$ cat src/rtl/gf16_pkg.sv
// GF(2^4) field definitions shared by the syndrome datapath.
// Field polynomial x^4+x+1, primitive element alpha = 0x2.
package gf16_pkg;

   localparam logic [4:0] GF_POLY = 5'b10011;

   typedef logic [3:0] gf16_t;

   localparam gf16_t ALPHA_POW [0:14] = '{
      4'h1, 4'h2, 4'h4, 4'h8, 4'h3, 4'h6, 4'hC, 4'hB,
      4'h5, 4'hA, 4'h7, 4'hE, 4'hF, 4'hD, 4'h9
   };

   function automatic gf16_t gf16_mul(input gf16_t a, input gf16_t b);
      gf16_t p;
      gf16_t t;
      p = '0;
      t = a;
      for (int i = 0; i < 4; i++) begin
         if (b[i]) p = p ^ t;
         t = t[3] ? ((t << 1) ^ GF_POLY[3:0]) : (t << 1);
      end
      return p;
   endfunction

endpackage

$ cat src/rtl/gf16_syn_cell.sv
// One syndrome accumulator: S <= S*alpha^j + sym (Horner step).
// The constant multiply is a fixed XOR matrix built at elaboration.
module gf16_syn_cell
   import gf16_pkg::*;
#(
   parameter gf16_t ALPHA = 4'h2
) (
   input  logic       clk,
   input  logic       rst_n,
   input  logic       load,
   input  logic       acc,
   input  logic [3:0] sym,
   output logic [3:0] s
);

   localparam gf16_t COL0 = gf16_mul(ALPHA, 4'h1);
   localparam gf16_t COL1 = gf16_mul(ALPHA, 4'h2);
   localparam gf16_t COL2 = gf16_mul(ALPHA, 4'h4);
   localparam gf16_t COL3 = gf16_mul(ALPHA, 4'h8);

   gf16_t prod;

   assign prod = ({4{s[0]}} & COL0) ^
                 ({4{s[1]}} & COL1) ^
                 ({4{s[2]}} & COL2) ^
                 ({4{s[3]}} & COL3);

   always_ff @(posedge clk or negedge rst_n) begin
      if (!rst_n)
         s <= '0;
      else if (load)
         s <= sym;
      else if (acc)
         s <= prod ^ sym;
   end

endmodule

$ cat src/rtl/gf16_syndrome_calc.sv
// Streaming RS syndrome calculator over GF(16).
// Symbols arrive highest degree first; one Horner cell per syndrome.
module gf16_syndrome_calc
   import gf16_pkg::*;
#(
   parameter int NUM_SYN = 4,
   parameter int MAX_LEN = 15
) (
   input  logic                 clk,
   input  logic                 rst_n,
   input  logic                 in_valid,
   output logic                 in_ready,
   input  logic [3:0]           in_sym,
   input  logic                 in_last,
   output logic                 out_valid,
   input  logic                 out_ready,
   output logic [4*NUM_SYN-1:0] syn,
   output logic                 syn_zero,
   output logic                 len_err
);

   typedef enum logic [1:0] {
      IDLE = 2'd0,
      ACC  = 2'd1,
      HOLD = 2'd2
   } state_t;

   state_t     state;
   logic [3:0] count;
   logic [4:0] count_nxt;
   logic       accept;
   logic       load;
   logic       acc;

   assign in_ready  = rst_n & (state != HOLD);
   assign out_valid = (state == HOLD);
   assign accept    = in_valid & in_ready;
   assign load      = accept & (state == IDLE);
   assign acc       = accept & (state == ACC);
   assign count_nxt = {1'b0, count} + 5'd1;
   assign syn_zero  = ~|syn;

   always_ff @(posedge clk or negedge rst_n) begin
      if (!rst_n) begin
         state   <= IDLE;
         count   <= '0;
         len_err <= 1'b0;
      end else begin
         unique case (state)
            IDLE: begin
               if (accept) begin
                  count <= 4'd1;
                  if (in_last) begin
                     state <= HOLD;
                  end else if (MAX_LEN == 1) begin
                     state   <= HOLD;
                     len_err <= 1'b1;
                  end else begin
                     state <= ACC;
                  end
               end
            end
            ACC: begin
               if (accept) begin
                  count <= count_nxt[3:0];
                  if (in_last) begin
                     state <= HOLD;
                  end else if (count_nxt == 5'(MAX_LEN)) begin
                     // codeword overran: stop taking symbols
                     state   <= HOLD;
                     len_err <= 1'b1;
                  end
               end
            end
            HOLD: begin
               if (out_ready) begin
                  state   <= IDLE;
                  len_err <= 1'b0;
               end
            end
            default: state <= IDLE;
         endcase
      end
   end

   for (genvar j = 1; j <= NUM_SYN; j++) begin : g_cell
      gf16_syn_cell #(
         .ALPHA (ALPHA_POW[j])
      ) u_cell (
         .clk   (clk),
         .rst_n (rst_n),
         .load  (load),
         .acc   (acc),
         .sym   (in_sym),
         .s     (syn[4*j-1 -: 4])
      );
   end

endmodule

$ cat config.mk
export PLATFORM = asap7
export DESIGN_NAME = gf16_syndrome_calc
export DESIGN_NICKNAME = d
export VERILOG_FILES = /design/src/rtl/gf16_pkg.sv /design/src/rtl/gf16_syn_cell.sv /design/src/rtl/gf16_syndrome_calc.sv
export SDC_FILE = /design/constraint.sdc
export NUM_CORES = 1
export LEC_CHECK = 0
export ABC_AREA = 0
export BUFFER_PORTS_ARGS = -buffer_cell BUFx2_ASAP7_75t_R
export CAP_MARGIN = 20
export CORE_UTILIZATION = 40
export CORNER = TC
export DETAILED_ROUTE_END_ITERATION = 7
export GPL_TIMING_DRIVEN = 0
export PLACE_DENSITY = 0.67
export SLEW_MARGIN = 20
export SYNTH_ARGS = -nofsm -noshare
export SYNTH_HDL_FRONTEND = slang
export SYNTH_SLANG_ARGS = --single-unit
$ cat constraint.sdc
# times in ps, capacitances in fF
create_clock -name clk -period 280 [get_ports clk]
set_clock_uncertainty 10 [all_clocks]
set_input_delay 28 -clock clk [delete_from_list [all_inputs] [get_ports clk]]
set_output_delay 28 -clock clk [all_outputs]
set_load 2 [all_outputs]
Word level (Yosys, flattened, before mapping)
Index checks and enable logic that the tools add are counted.
Widths: inputs -> output; s select.
{"block": "op_classes", "mul": 0, "muxes": 23, "n_lt_le_gt_ge": 0, "shift": 0, "div": 0, "n_reduce_logical": 9, "bitwise": 20, "n_addsub": 1, "n_eq_ne": 10}
{"operator": "$mux 4", "count": 10}
{"operator": "$xor 4x4->4", "count": 8}
{"operator": "$reduce_or 16->1", "count": 1}
{"operator": "$mux 2", "count": 6}
{"operator": "$xor 4x2->4", "count": 3}
{"operator": "$ne 2x2->1 const B", "count": 4}
{"operator": "$pmux 4 s2", "count": 1}
{"operator": "$xor 4x3->4", "count": 2}
{"operator": "$pmux 2 s3", "count": 1}
{"operator": "$reduce_bool 2->1", "count": 3}
{"operator": "$xor 2x3->3", "count": 2}
{"operator": "$add 4x1->5 const B", "count": 1}
{"operator": "$eq 5x4->1 const B", "count": 1}
{"operator": "$reduce_and 5->1", "count": 1}
{"operator": "$and 1x1->1", "count": 4}
{"operator": "$mux 1", "count": 4}
{"operator": "$ne 2x1->1 const B", "count": 2}
{"operator": "$reduce_and 4->1", "count": 1}
{"operator": "$xor 3x4->4", "count": 1}
{"operator": "$ne 3x2->1 const B", "count": 1}
{"operator": "$reduce_and 3->1", "count": 1}
{"operator": "$eq 2x1->1 const B", "count": 1}
{"operator": "$eq 2x2->1 const B", "count": 1}
{"operator": "$logic_not 2->1", "count": 1}
{"operator": "other kinds (2)", "count": 2}
{"block": "word_totals", "ramBits": 0, "regBits": 23, "memories": 0, "latchBits": 0, "input_bits": 9, "mem_bits_ro": 0, "output_inout_bits": 20, "wordCells": 70}

Longest topological paths before layout
Gate-level depths: netlist (run 1).
{"block": "logic_depth", "word_depth": 6, "mapped_depth": 5, "ltp_nobuf": 4}

Hierarchy
From an unflattened synthesis (run 1), not the netlist that was laid out.
{"block": "hier_totals", "cells_unflattened": 205, "hier_area_um2": 26.608}
{"module": "gf16_syndrome_calc", "area_each_um2": 6.736, "instances": 1, "cells_per_inst": 50}
{"module": "gf16_syn_cell (g_cell[3].u_cell)", "area_each_um2": 5.861, "instances": 1, "cells_per_inst": 43}
{"module": "gf16_syn_cell (g_cell[4].u_cell)", "area_each_um2": 5.468, "instances": 1, "cells_per_inst": 46}
{"module": "gf16_syn_cell (g_cell[2].u_cell)", "area_each_um2": 4.593, "instances": 1, "cells_per_inst": 36}
{"module": "gf16_syn_cell (g_cell[1].u_cell)", "area_each_um2": 3.951, "instances": 1, "cells_per_inst": 30}

Worst setup path after synthesis (run 1)
Ideal clock, no wire load.
{"block": "synth_path", "kind": "reg2reg", "startpoint": "register state[0]", "endpoint": "register len_err", "path_buffers": 1, "setup_slack_ps": 39.4, "path_stages_with_launch": 5, "synth_period_minus_slack_ps": 240.6, "t_arrival_ps": 202.7, "required_time_ps": 242.1, "cell_sequence": "DFFASRHQNx1 BUFx6f OR5x1 OR4x1 AOI22x1"}
{"block": "synth_between", "elab_chain_len": 5, "elab_cells_between_ends": 12}
{"element": "start: declaration", "line": "gf16_syndrome_calc.sv:28", "rtl": "state_t state;"}
{"element": "start signal: assignment", "line": "gf16_syndrome_calc.sv:45", "rtl": "state <= IDLE;"}
{"element": "start signal: assignment", "line": "gf16_syndrome_calc.sv:54", "rtl": "state <= HOLD;"}
{"element": "start signal: assignment", "line": "gf16_syndrome_calc.sv:56", "rtl": "state <= HOLD;"}
{"element": "$ne 2x2->1", "line": "gf16_syndrome_calc.sv:35", "rtl": "assign in_ready = rst_n & (state != HOLD);"}
{"element": "$and 1x1->1", "line": "gf16_syndrome_calc.sv:35"}
{"element": "$and 1x1->1", "line": "gf16_syndrome_calc.sv:37", "rtl": "assign accept = in_valid & in_ready;"}
{"element": "$ne 2x2->1 (no line)"}
{"element": "$reduce_and 5->1 (no line)"}
{"element": "end signal: assignment", "line": "gf16_syndrome_calc.sv:47", "rtl": "len_err <= 1'b0;"}
{"element": "end signal: assignment", "line": "gf16_syndrome_calc.sv:57", "rtl": "len_err <= 1'b1;"}
{"element": "end signal: assignment", "line": "gf16_syndrome_calc.sv:71", "rtl": "len_err <= 1'b1;"}
{"element": "end: declaration", "line": "gf16_syndrome_calc.sv:19", "rtl": "output logic len_err"}
Several ways; a longest one is shown, not always the timed one.
A chain may end at the register's enable or synchronous reset.

Worst setup path in the final report (run 1)
{"block": "layout_path", "startpoint": "register g_cell[4].u_cell.s[0]", "endpoint": "output port syn_zero"}
{"block": "layout_between", "elab_chain_len": 2}
{"element": "start: declaration", "line": "gf16_syn_cell.sv:13", "rtl": "output logic [3:0] s"}
{"element": "start signal: assignment", "line": "gf16_syn_cell.sv:32", "rtl": "s <= sym;"}
{"element": "start signal: assignment", "line": "gf16_syn_cell.sv:34", "rtl": "s <= prod ^ sym;"}
{"element": "$reduce_or 16->1", "line": "gf16_syndrome_calc.sv:41", "rtl": "assign syn_zero = ~|syn;"}
{"element": "$logic_not 1->1", "line": "gf16_syndrome_calc.sv:41"}
{"element": "end: declaration", "line": "gf16_syndrome_calc.sv:18", "rtl": "output logic syn_zero,"}
No other way between the ends.

==> impl_results.md, run 1 <==
* Clock-pin slew on the worst setup and hold paths at between 40 and 50 ps
* Crit-path cells: AND4x1 -> AND5x1 -> AND3x1 -> BUFx3
* Grt ovf at 0
* Top-area cell type share of the netlist area at a little under two fifths
* H-tree Lvls at 1
* Port Buffer Count at 28
* TNS Setup at 0 ps
* Post-Syn Area per Cell at between 0.1 and 0.15 um2
* Crit path arrival time at 242 ps
* Fin nets at 258
* Critical-path top delay cell: DFFASRHQNx1
* Final slew viol count at 0
* RSZ-0062 raised after global routing: true
* HPWL Detailed at about 380 um
* Number of global-route vias before repair at 1884
* Num Clock Sinks at 23
* Fin crit share at between 90 and 100%
* CP Class: reg -> out
* Period minus WS final at 280 ps
* CP max FO at 2
* Vias per cell at between 6 and 7
* Die Wd at roughly 9.7 um
* Iteration-0 DRC count of the detailed router at 57
* Share of cells above drive strength 1 at between 30% and 40%
* Rows at 28
* GRT Overall Usage at ~7.7%
* WP data required at about 240 ps
* TritonRoute pass-1 iters at 3
* Slew @ Worst Pin at 79.5 ps
* Reg2reg end: g_cell[2].u_cell.s[1]
* Starting Density at 40.7%
* Max_slew headroom at between 70% and 80%
* CTS Root Cell: BUFx2
* Clock Tree Buf Depth at 2
* Worst slack, placed at -21.6 ps
* Routed via count at around 2.0k
* Synth warn at 1
* Final WL at 539 um
* Worst Setup Start Kind: flop
* Wire length per cell at approximately 1.8 um
* Setup-failing EPs final at 0
* Skew-Pair Late Insertion Delay at around 50 ps
* Post-route DRC at 0
* Area of the multi-input gates at about 13 um2
* PD cells at 14500 nW/um2
* Reg-to-reg slack, setup at about 9.5 ps
* CP Capture Type: output port
* Max cap viols at 0
* Final antenna-violating net count at 0
* Cells after Synth at about 180
* Yosys reg bits at 23
* Boundary Pins at 29
* FILL cells at ~330
* Leakage at slightly below 20 nW
* Synth cell types at 31
* Critical Path Start: g_cell[4].u_cell.s[0]
* CTS tree: done
* Global placer's final weighted congestion at between 0.5 and 0.6
* First-pass GRT wire length at roughly 900 um
* Yosys top cell by area: DFFASRHQNx1
* Worst r2r path cells at 4
* FMAX at approximately 3.6 GHz
* Crit path capture: syn_zero
* Peak VDD IR at ~0.0027 V
* Top post-synthesis cells by area: DFFASRHQNx1 (37%), AO21x1 (6.0%), OA21x2 (5.2%)
* Reg area at a little under 9 um2
* Largest net degree at the start of global routing at 19
* Outcome: finished clean
* Final setup margin at roughly 0.06 ps
* Core area at 57.6 um2
* Hold Slack at between 1 and 1.5 ps
* Mapped Area at roughly 23 um2
* Antenna cells at 0
* Die height at 9.65 um
* Die area at 93.2 um2
* Min-delay worst type: in -> async
* Endpoints failing hold at 0
* Worst r2r src: state[1]
* Inserted Clock Buffers at 3
* Sequential area share after synthesis at between 30% and 40%
* Area delta synth->final at 25.2%
* Crit path largest cell delay at between 60 and 70 ps
==> how the worst min path moves through the flow <==
stage / from / endpoint / slack [ps] / cells after the start
floorplan: rst_n / count[0] / -3 / 0
global placement: out_ready / len_err / 33 / 2
detailed placement: out_ready / len_err / 33 / 2
CTS: in_sym[1] / g_cell[3].u_cell.s[1] / 0.7 / 3
global route: in_sym[1] / g_cell[3].u_cell.s[1] / 0.9 / 3
finish: rst_n / state[1] / 1 / 3
==> layout by cell type (no fill, tap or decap) <==
master,Yosys,layout
XOR2x2,3,3
BUFx4f,1,1
AND4x1,8,8
OR3x1,11,11
AO22x1,1,1
NOR2x1,6,6
AOI22x1,2,2
XNOR2x1,1,1
OAI21x1,6,6
AO32x1,1,1
OA21x2,12,12
AND3x1,11,11
OR4x1,11,11
NAND3x1,1,1
OR5x1,1,1
BUFx6f,1,1
INVx1,25,25
BUFx3,2,9
XNOR2x2,3,3
BUFx2,7,44
TIEHIx1,1,23
AND2x2,5,5
AO21x1,16,16
INVx2,1,1
DFFASRHQNx1,23,23
OA211x2,3,3
AOI21x1,9,9
AO221x1,1,1
NAND2x1,6,6
NOR3x1,1,1
AND5x1,2,2
==> metal layers <==
layer	GRT usage (%)	wire length, um
M7	0	0
M6	0	0
M5	1.99	15
M4	1.95	58
M3	15.4	264
M2	17.9	201
==> cells by family after synthesis <==
group	count (synthesis)	synth area share, %
other	1	0.187
buffers and inverters	37	8.96
flip-flops	23	37.2
AO/OA/AOI/OAI	51	23.1
XOR/XNOR	7	4.85
AND/OR/NAND/NOR	63	25.7
==> synthesized netlist by cell type, drive strengths merged <==
cell and number:
AND2 5, AND3 11, AND4 8, AND5 2
AO21 16, AO22 1, AO221 1, AO32 1
AOI21 9, AOI22 2, BUF 11, DFFASRHQN 23
INV 26, NAND2 6, NAND3 1, NOR2 6
NOR3 1, OA21 12, OA211 3, OAI21 6
OR3 11, OR4 11, OR5 1, TIEHI 1
XNOR2 4, XOR2 3
==> sequential cells by signal (all words and copies together) (netlist names) <==
signal           count
count                4
g_cell.u_cell.s     16
len_err              1
state                2
==> power breakdown <==
part / total (W) / internal [W] / switching (W)
Sequential: 0.000157 / 0.000122 / 0.0000350
Combinational: 0.000224 / 0.000111 / 0.000113
Clock: 0.0000449 / 0.0000146 / 0.0000303
==> layout make-up <==
cell class	count	area share [%]
Timing Repair Buffer	40	10.2
Buffer	11	3.28
Tap cell	56	5.57
Inverter	26	3.93
Tie cell	23	3.43
Multi-Input combinational cell	121	42.8
Sequential cell	23	29.7
Clock buffer	4	0.994
==> repair_timing <==
action	4_1_cts	5_1_grt
setup buffers	5	0
hold buffers	7	0
hold endpoints to repair	26	0
pin swaps	1	2
resized for setup	1	1
endpoints found under the setup margin	2	3
==> metrics by stage <==
step | std cells | instance area (um2) | utilization [%] | power, W
CTS | 304 | 29.3 | 50.9 | 0.000427
global placement | 288 | 28.1 | 48.8 | 0.000372
floorplan | 204 | 24.4 | - | 0.000321
finish | 304 | 29.3 | 51.0 | 0.000426
detailed placement | 288 | 28.1 | 48.8 | 0.000374
global route | 304 | 29.3 | 51.0 | 0.000443
==> worst max-delay path: cells and delay by family, from the launching register on <==
| family | cells | cell delay [ps] |
|---|---|---|
| AND/OR/NAND/NOR | 3 | 102 |
| flip-flops | 1 | 70 |
| buffers and inverters | 1 | 20 |
Note: power is estimated with default switching activity, not from simulation.
==> run 2: changes to the inputs <==
CELL_PAD_IN_SITES_DETAIL_PLACEMENT = 2   (was unset)
CELL_PAD_IN_SITES_GLOBAL_PLACEMENT = 2   (was unset)
CORE_UTILIZATION = 37   (was 40)
PLACE_DENSITY = 0.87   (was 0.67)
==> impl_results.md, run 2 (synthesis results as in run 1) <==
* Crit path depth at 4 (unchanged)
* Worst r2r src: state[0]
* WP data required at 242 ps (about the same)
* Crit-path cells: AND4x1 -> AND5x1 -> AND3x1 -> BUFx3
* Wl on M2 at 245 um (+22%)
* CP Class: reg -> out
* Max cap viols at 0 (unchanged)
* Grt ovf at 0 (unchanged)
* Final slew viol count at 0 (unchanged)
* Fin crit share at 104% (+4.4 points)
* Outcome: finished with violations
* Hold Slack at 12.4 ps (+11.2 ps)
* FMAX at 3.42 GHz (-4.2%)
* Area delta synth->final at 28.6%
* Iteration-0 DRC count of the detailed router at 19 (-67%)
* Inserted Clock Buffers at 3 (unchanged)
* Skew-Pair Late Insertion Delay at 53 ps (+3 ps)
* Fin nets at 264 (+2.3%)
* Worst r2r path cells at 5 (+1)
* GRT Overall Usage at 7.93% (+0.25 points)
* Leakage at 20.4 nW (+4.0%)
* Boundary Pins at 29 (unchanged)
* Setup-failing EPs final at 1 (+1)
* Slew @ Worst Pin at 79.3 ps (-0.265 ps)
* Period minus WS final at 292 ps (+12.3 ps)
* Share of cells above drive strength 1 at 35.4% (+2.4 points)
* Endpoints failing hold at 0 (unchanged)
* Routed via count at 1981 (+0.97%)
* Commonest non-fill, non-tap cell in the layout: BUFx2
* Core area at 61.7 um2 (+7.2%)
* Reg2reg end: len_err
* Crit path arrival time at 254 ps (+12 ps)
* Critical-path top delay cell: DFFASRHQNx1
* HPWL Detailed at 443 um (+17%)
* Number of global-route vias before repair at 1938 (+2.9%)
* Crit path capture: syn_zero
* Reg-to-reg slack, setup at 11 ps (about the same)
* Worst slack, placed at -27.7 ps (-6.04 ps)
* Port Buffer Count at 28 (unchanged)
* CP Capture Type: output port
* Clock Tree Buf Depth at 2 (unchanged)
* Global placer's final weighted congestion at 0.538 (-0.13%)
* Starting Density at 38.0% (-2.7 points)
* Final antenna-violating net count at 0 (unchanged)
* CTS tree: done
* Die area at 99.1 um2 (+6.4%)
* Most frequent cells in the layout: BUFx2 (48), INVx1 (24), DFFASRHQNx1 (23), TIEHIx1 (23), AO21x1 (16)
* Number of flip-flops in the largest register at 16 (unchanged)
* Buf/Inv on CP at 1 (unchanged)
* Largest register by flop count: g_cell.u_cell.s
* Largest regs: g_cell.u_cell.s (16), count (4), state (2)
* Largest net degree at the start of global routing at 18 (-1)
* Min-delay worst type: in -> reg
* Post-route DRC at 0 (unchanged)
* Peak VDD IR at 0.00324 V (+18%)
* Rows at 29 (+3.6%)
* Crit path largest cell delay at 78 ps (+8 ps)
* TritonRoute pass-1 iters at 3 (unchanged)
* Violated checks: setup timing
* Wire length on M4 at 41 um (-29%)
* Top routing layer in use: M5
* PD cells at 14800 nW/um2 (+2.0%)
* Antenna cells at 0 (unchanged)
* Worst Setup Start Kind: flop
* Die Wd at 9.96 um (+3.1%)
* M3 WL at 324 um (+23%)
* Vias per cell at 6.35 (-1.6%)
* Critical Path Start: g_cell[1].u_cell.s[1]
* CTS Root Cell: BUFx2
* Wire length per cell at 1.99 um (+12%)
* H-tree Lvls at 1 (unchanged)
* Max_slew headroom at 75.2% (+0.083 points)
* FILL cells at 445 (+36%)
* Die height at 9.96 um (+3.1%)
* Final WL at 622 um (+15%)
* CP max FO at 4 (+2)
* RSZ-0062 raised after global routing: true
* Num Clock Sinks at 23 (unchanged)
* Final setup margin at -12.2 ps (-12.3 ps)
* Clock-pin slew on the worst setup and hold paths at 48 ps (+7 ps)
* Crit path max-delay family: simple AND/OR/NAND/NOR gates
* First-pass GRT wire length at 980 um (+10%)
-- run 2: changes by cell type in the layout (fill, tap and decap cells not counted), sizes merged --
cell  previous run  this run
BUF             55        61
-- run 2: area by class of cell --
class	count	area, um2	share of cell area [%]
plain buffers	11	0.962	3.19
clock buffers	4	0.423	1.40
inverters	26	1.17	3.87
multi-input cells	121	12.7	42.2
flip-flops and latches	23	8.72	28.9
well taps	58	1.69	5.61
tie cells	23	1.01	3.34
repair buffers	46	3.46	11.5
-- run 2: power by group --
group / internal [W] / leakage (nW) / total, W / switching (W)
combinational: 0.000113 / 15.9 / 0.000227 / 0.000113
clock: 0.0000261 / 0.512 / 0.0000597 / 0.0000336
sequential: 0.000122 / 4.01 / 0.000160 / 0.0000382
total: 0.000261 / 20.4 / 0.000446 / 0.000185
-- run 2: worst min path at each step --
stage,start,end,slack (ps),cells past startpoint
2_1_floorplan,rst_n,count[0],-3,0
3_3_place_gp,out_ready,len_err,33,2
3_5_place_dp,out_ready,len_err,33,2
4_1_cts,in_valid,state[0],10,4
5_1_grt,in_sym[2],g_cell[1].u_cell.s[2],11,4
6_report,in_sym[1],g_cell[3].u_cell.s[1],12,4
-- run 2: tightest hold or removal path: stages --
cell and delay [ps]:
BUFx2 13, BUFx2 23, NOR2x1 11, AO21x1 21
-- run 2: what timing repair did --
| action | in CTS | in global routing |
|---|---|---|
| setup buffers | 2 | 4 |
| hold endpoints to repair | 27 | 0 |
| pin swaps | 1 | 1 |
| hold buffers | 12 | 0 |
| resized for setup | 2 | 2 |
| endpoints found under the setup margin | 2 | 5 |
-- run 2: stage by stage --
stage                     power (W)  area (um2)  setup TNS, ps  util (%)  std cells
after floorplan            0.000321        24.4              0         -        204
after global placement     0.000374        28.1           -140      45.6        290
after detailed placement   0.000377        28.1           -168      45.6        290
after CTS                  0.000439        29.6          -16.6      48.0        308
after global routing       0.000463        30.1          -17.7      48.8        312
final                      0.000446        30.1          -12.2      48.8        312
-- run 2: layer usage --
metal,track usage [%],up-vias
M1,-,757
M2,16.9,1133
M3,17.5,80
M4,1.99,11
M5,1.55,0
M6,0,0
M7,0,-
==> run 3: changes to the inputs <==
CORE_UTILIZATION = 38   (was 37)
CTS_BUF_LIST = BUFx8_ASAP7_75t_R   (was unset)
PLACE_DENSITY = 0.89   (was 0.87)
==> impl_results.md, run 3 (synthesis results as in run 1) <==
* Skew-Pair Late Insertion Delay at 47 ps (-6 ps)
* FMAX at 3.66 GHz (+7.0%)
* Buf/Inv on CP at 1 (unchanged)
* Endpoints failing hold at 0 (unchanged)
* Clock-pin slew on the worst setup and hold paths at 18 ps (-30 ps)
* Placed Instances at 288 (-0.69%)
* Crit path largest cell delay at 66 ps (-12 ps)
* Crit path arrival time at 235 ps (-19 ps)
* Peak VDD IR at 0.00323 V (-0.34%)
* PD cells at 15600 nW/um2 (+5.3%)
* HPWL Detailed at 450 um (+1.6%)
* Num Clock Sinks at 23 (unchanged)
* Max cap viols at 0 (unchanged)
* Area delta synth->final at 25.8%
* Overall power at 0.000460 W (+3.0%)
* Boundary Pins at 29 (unchanged)
* WP data required at 242 ps (about the same)
* Wire length on M4 at 39 um (-4.9%)
* TritonRoute pass-1 iters at 2 (-1)
* Wl on M2 at 251 um (+2.4%)
* CP max FO at 2 (-2)
* Worst slack, placed at -27.7 ps (-0.0558 ps)
* Reg2reg end: len_err
* Area of the multi-input gates at 12.7 um2 (unchanged)
* Port Buffer Count at 28 (unchanged)
* Final antenna-violating net count at 0 (unchanged)
* Max_slew headroom at 59.1% (-16 points)
* Vias per cell at 6.53 (+2.8%)
* Core area at 58.8 um2 (-4.8%)
* Slew @ Worst Pin at 131 ps (+51.6 ps)
* Leakage at 19.9 nW (-2.7%)
* Outcome: finished clean
* Post-route DRC at 0 (unchanged)
* Critical-path top delay cell: DFFASRHQNx1
* Worst r2r path cells at 5 (unchanged)
* Worst r2r src: state[0]
* Antenna cells at 0 (unchanged)
* CTS tree: done
* RSZ-0062 raised after global routing: false
* Period minus WS final at 273 ps (-19.1 ps)
* Crit path max-delay family: simple AND/OR/NAND/NOR gates
* CP Class: reg -> out
* Final instance area at 29.5 um2 (-2.2%)
* Worst Setup Start Kind: flop
* Routed via count at 1958 (-1.2%)
* Largest register by flop count: g_cell.u_cell.s
* Iteration-0 DRC count of the detailed router at 17 (-2)
* Final slew viol count at 0 (unchanged)
* CTS Root Cell: BUFx8
* Crit-path cells: AND4x1 -> AND5x1 -> AND3x1 -> BUFx2
* Crit path depth at 4 (unchanged)
* CP Capture Type: output port
* Crit path capture: syn_zero
* Wire length per cell at 2.06 um (+3.2%)
* Grt ovf at 0 (unchanged)
* Number of flip-flops in the largest register at 16 (unchanged)
* Critical Path Start: g_cell[4].u_cell.s[0]
* Rows at 28 (-3.4%)
* GRT Overall Usage at 8.00% (+0.071 points)
* Fin crit share at 97.5% (-6.8 points)
* Reg area at 8.72 um2 (unchanged)
* Die area at 97.1 um2 (-2.1%)
* Setup-failing EPs final at 0 (-1)
* H-tree Lvls at 1 (unchanged)
* Die height at 9.85 um (-1.1%)
* Most frequent cells in the layout: BUFx2 (38), INVx1 (25), DFFASRHQNx1 (23), TIEHIx1 (23), AO21x1 (16)
* Inserted Clock Buffers at 3 (unchanged)
* Reg-to-reg slack, setup at 14 ps (+3 ps)
* Final WL at 617 um (-0.80%)
* Die Wd at 9.85 um (-1.1%)
* Commonest non-fill, non-tap cell in the layout: BUFx2
* FILL cells at 424 (-4.7%)
* Global placer's final weighted congestion at 0.544 (+1.2%)
* Largest regs: g_cell.u_cell.s (16), count (4), state (2)
* Share of cells above drive strength 1 at 32.4% (-3.1 points)
* M3 WL at 316 um (-2.5%)
* Non-Filler Instances at 300 (-3.8%)
* Min-delay worst type: in -> async
* Final setup margin at 6.90 ps (+19.1 ps)
* Number of global-route vias before repair at 1964 (+1.3%)
* Fin nets at 254 (-3.8%)
* Post-DP Area at 28.1 um2 (-0.21%)
* Clock Tree Buf Depth at 2 (unchanged)
* Starting Density at 39.9% (+1.9 points)
* First-pass GRT wire length at 1.00 mm (+2.4%)
* Largest net degree at the start of global routing at 29 (+11)
-- run 3: worst register-to-register path, delay by kind of cell, from the launching register on --
family                 cells  stage delay (ps)
AND/OR/NAND/NOR            2              104
flip-flops                 1               70
buffers and inverters      2               52
AO/OA/AOI/OAI              1               16
-- run 3: what timing repair did --
action | CTS | global route
hold buffers | 4 | 0
endpoints found under the hold margin | 25 | 0
endpoints found under the setup margin | 1 | 4
setup buffers | 4 | 0
gates resized for setup | 0 | 2
cloned | 0 | 0
-- run 3: worst min path at each step --
stage / from / end
2_1_floorplan: rst_n / count[0]
3_3_place_gp: out_ready / len_err
3_5_place_dp: out_ready / len_err
4_1_cts: rst_n / count[2]
5_1_grt: rst_n / count[2]
6_report: rst_n / count[2]
-- run 3: per-layer routing --
metal / vias to the layer above / share of wire, % / global-route usage [%]
M7: - / 0 / 0
M1: 739 / - / -
M3: 90 / 51 / 17.4
M5: 0 / 1.6 / 1.52
M4: 16 / 6.3 / 1.54
M6: 0 / 0 / 0
M2: 1113 / 41 / 18.0
-- run 3: layout make-up --
cell class                 instances  area share (%)
inverter                          26            3.91
tie                               23            3.41
tap                               56            5.54
multi-input combinational        121            43.1
clock inverter                     1           0.297
buffer                            11            3.27
timing repair buffer              36            9.10
sequential                        23            29.6
clock buffer                       3            1.78
-- run 3: report_power, final --
part	leakage (nW)	switching, W	internal (W)	total [W]
Clock	0.819	0.0000356	0.0000384	0.0000741
Sequential	4.01	0.0000373	0.000123	0.000160
Combinational	15.0	0.000115	0.000110	0.000225
Total	19.9	0.000188	0.000271	0.000460
-- run 3: metrics by stage --
stage               util [%]  TNS, ps  hold slack (ps)
floorplan                  -        0            -3.16
global placement        47.7     -138             32.7
detailed placement      47.7     -175             33.1
CTS                     49.9        0             6.86
global route            50.1        0             9.72
finish                  50.1        0             5.85
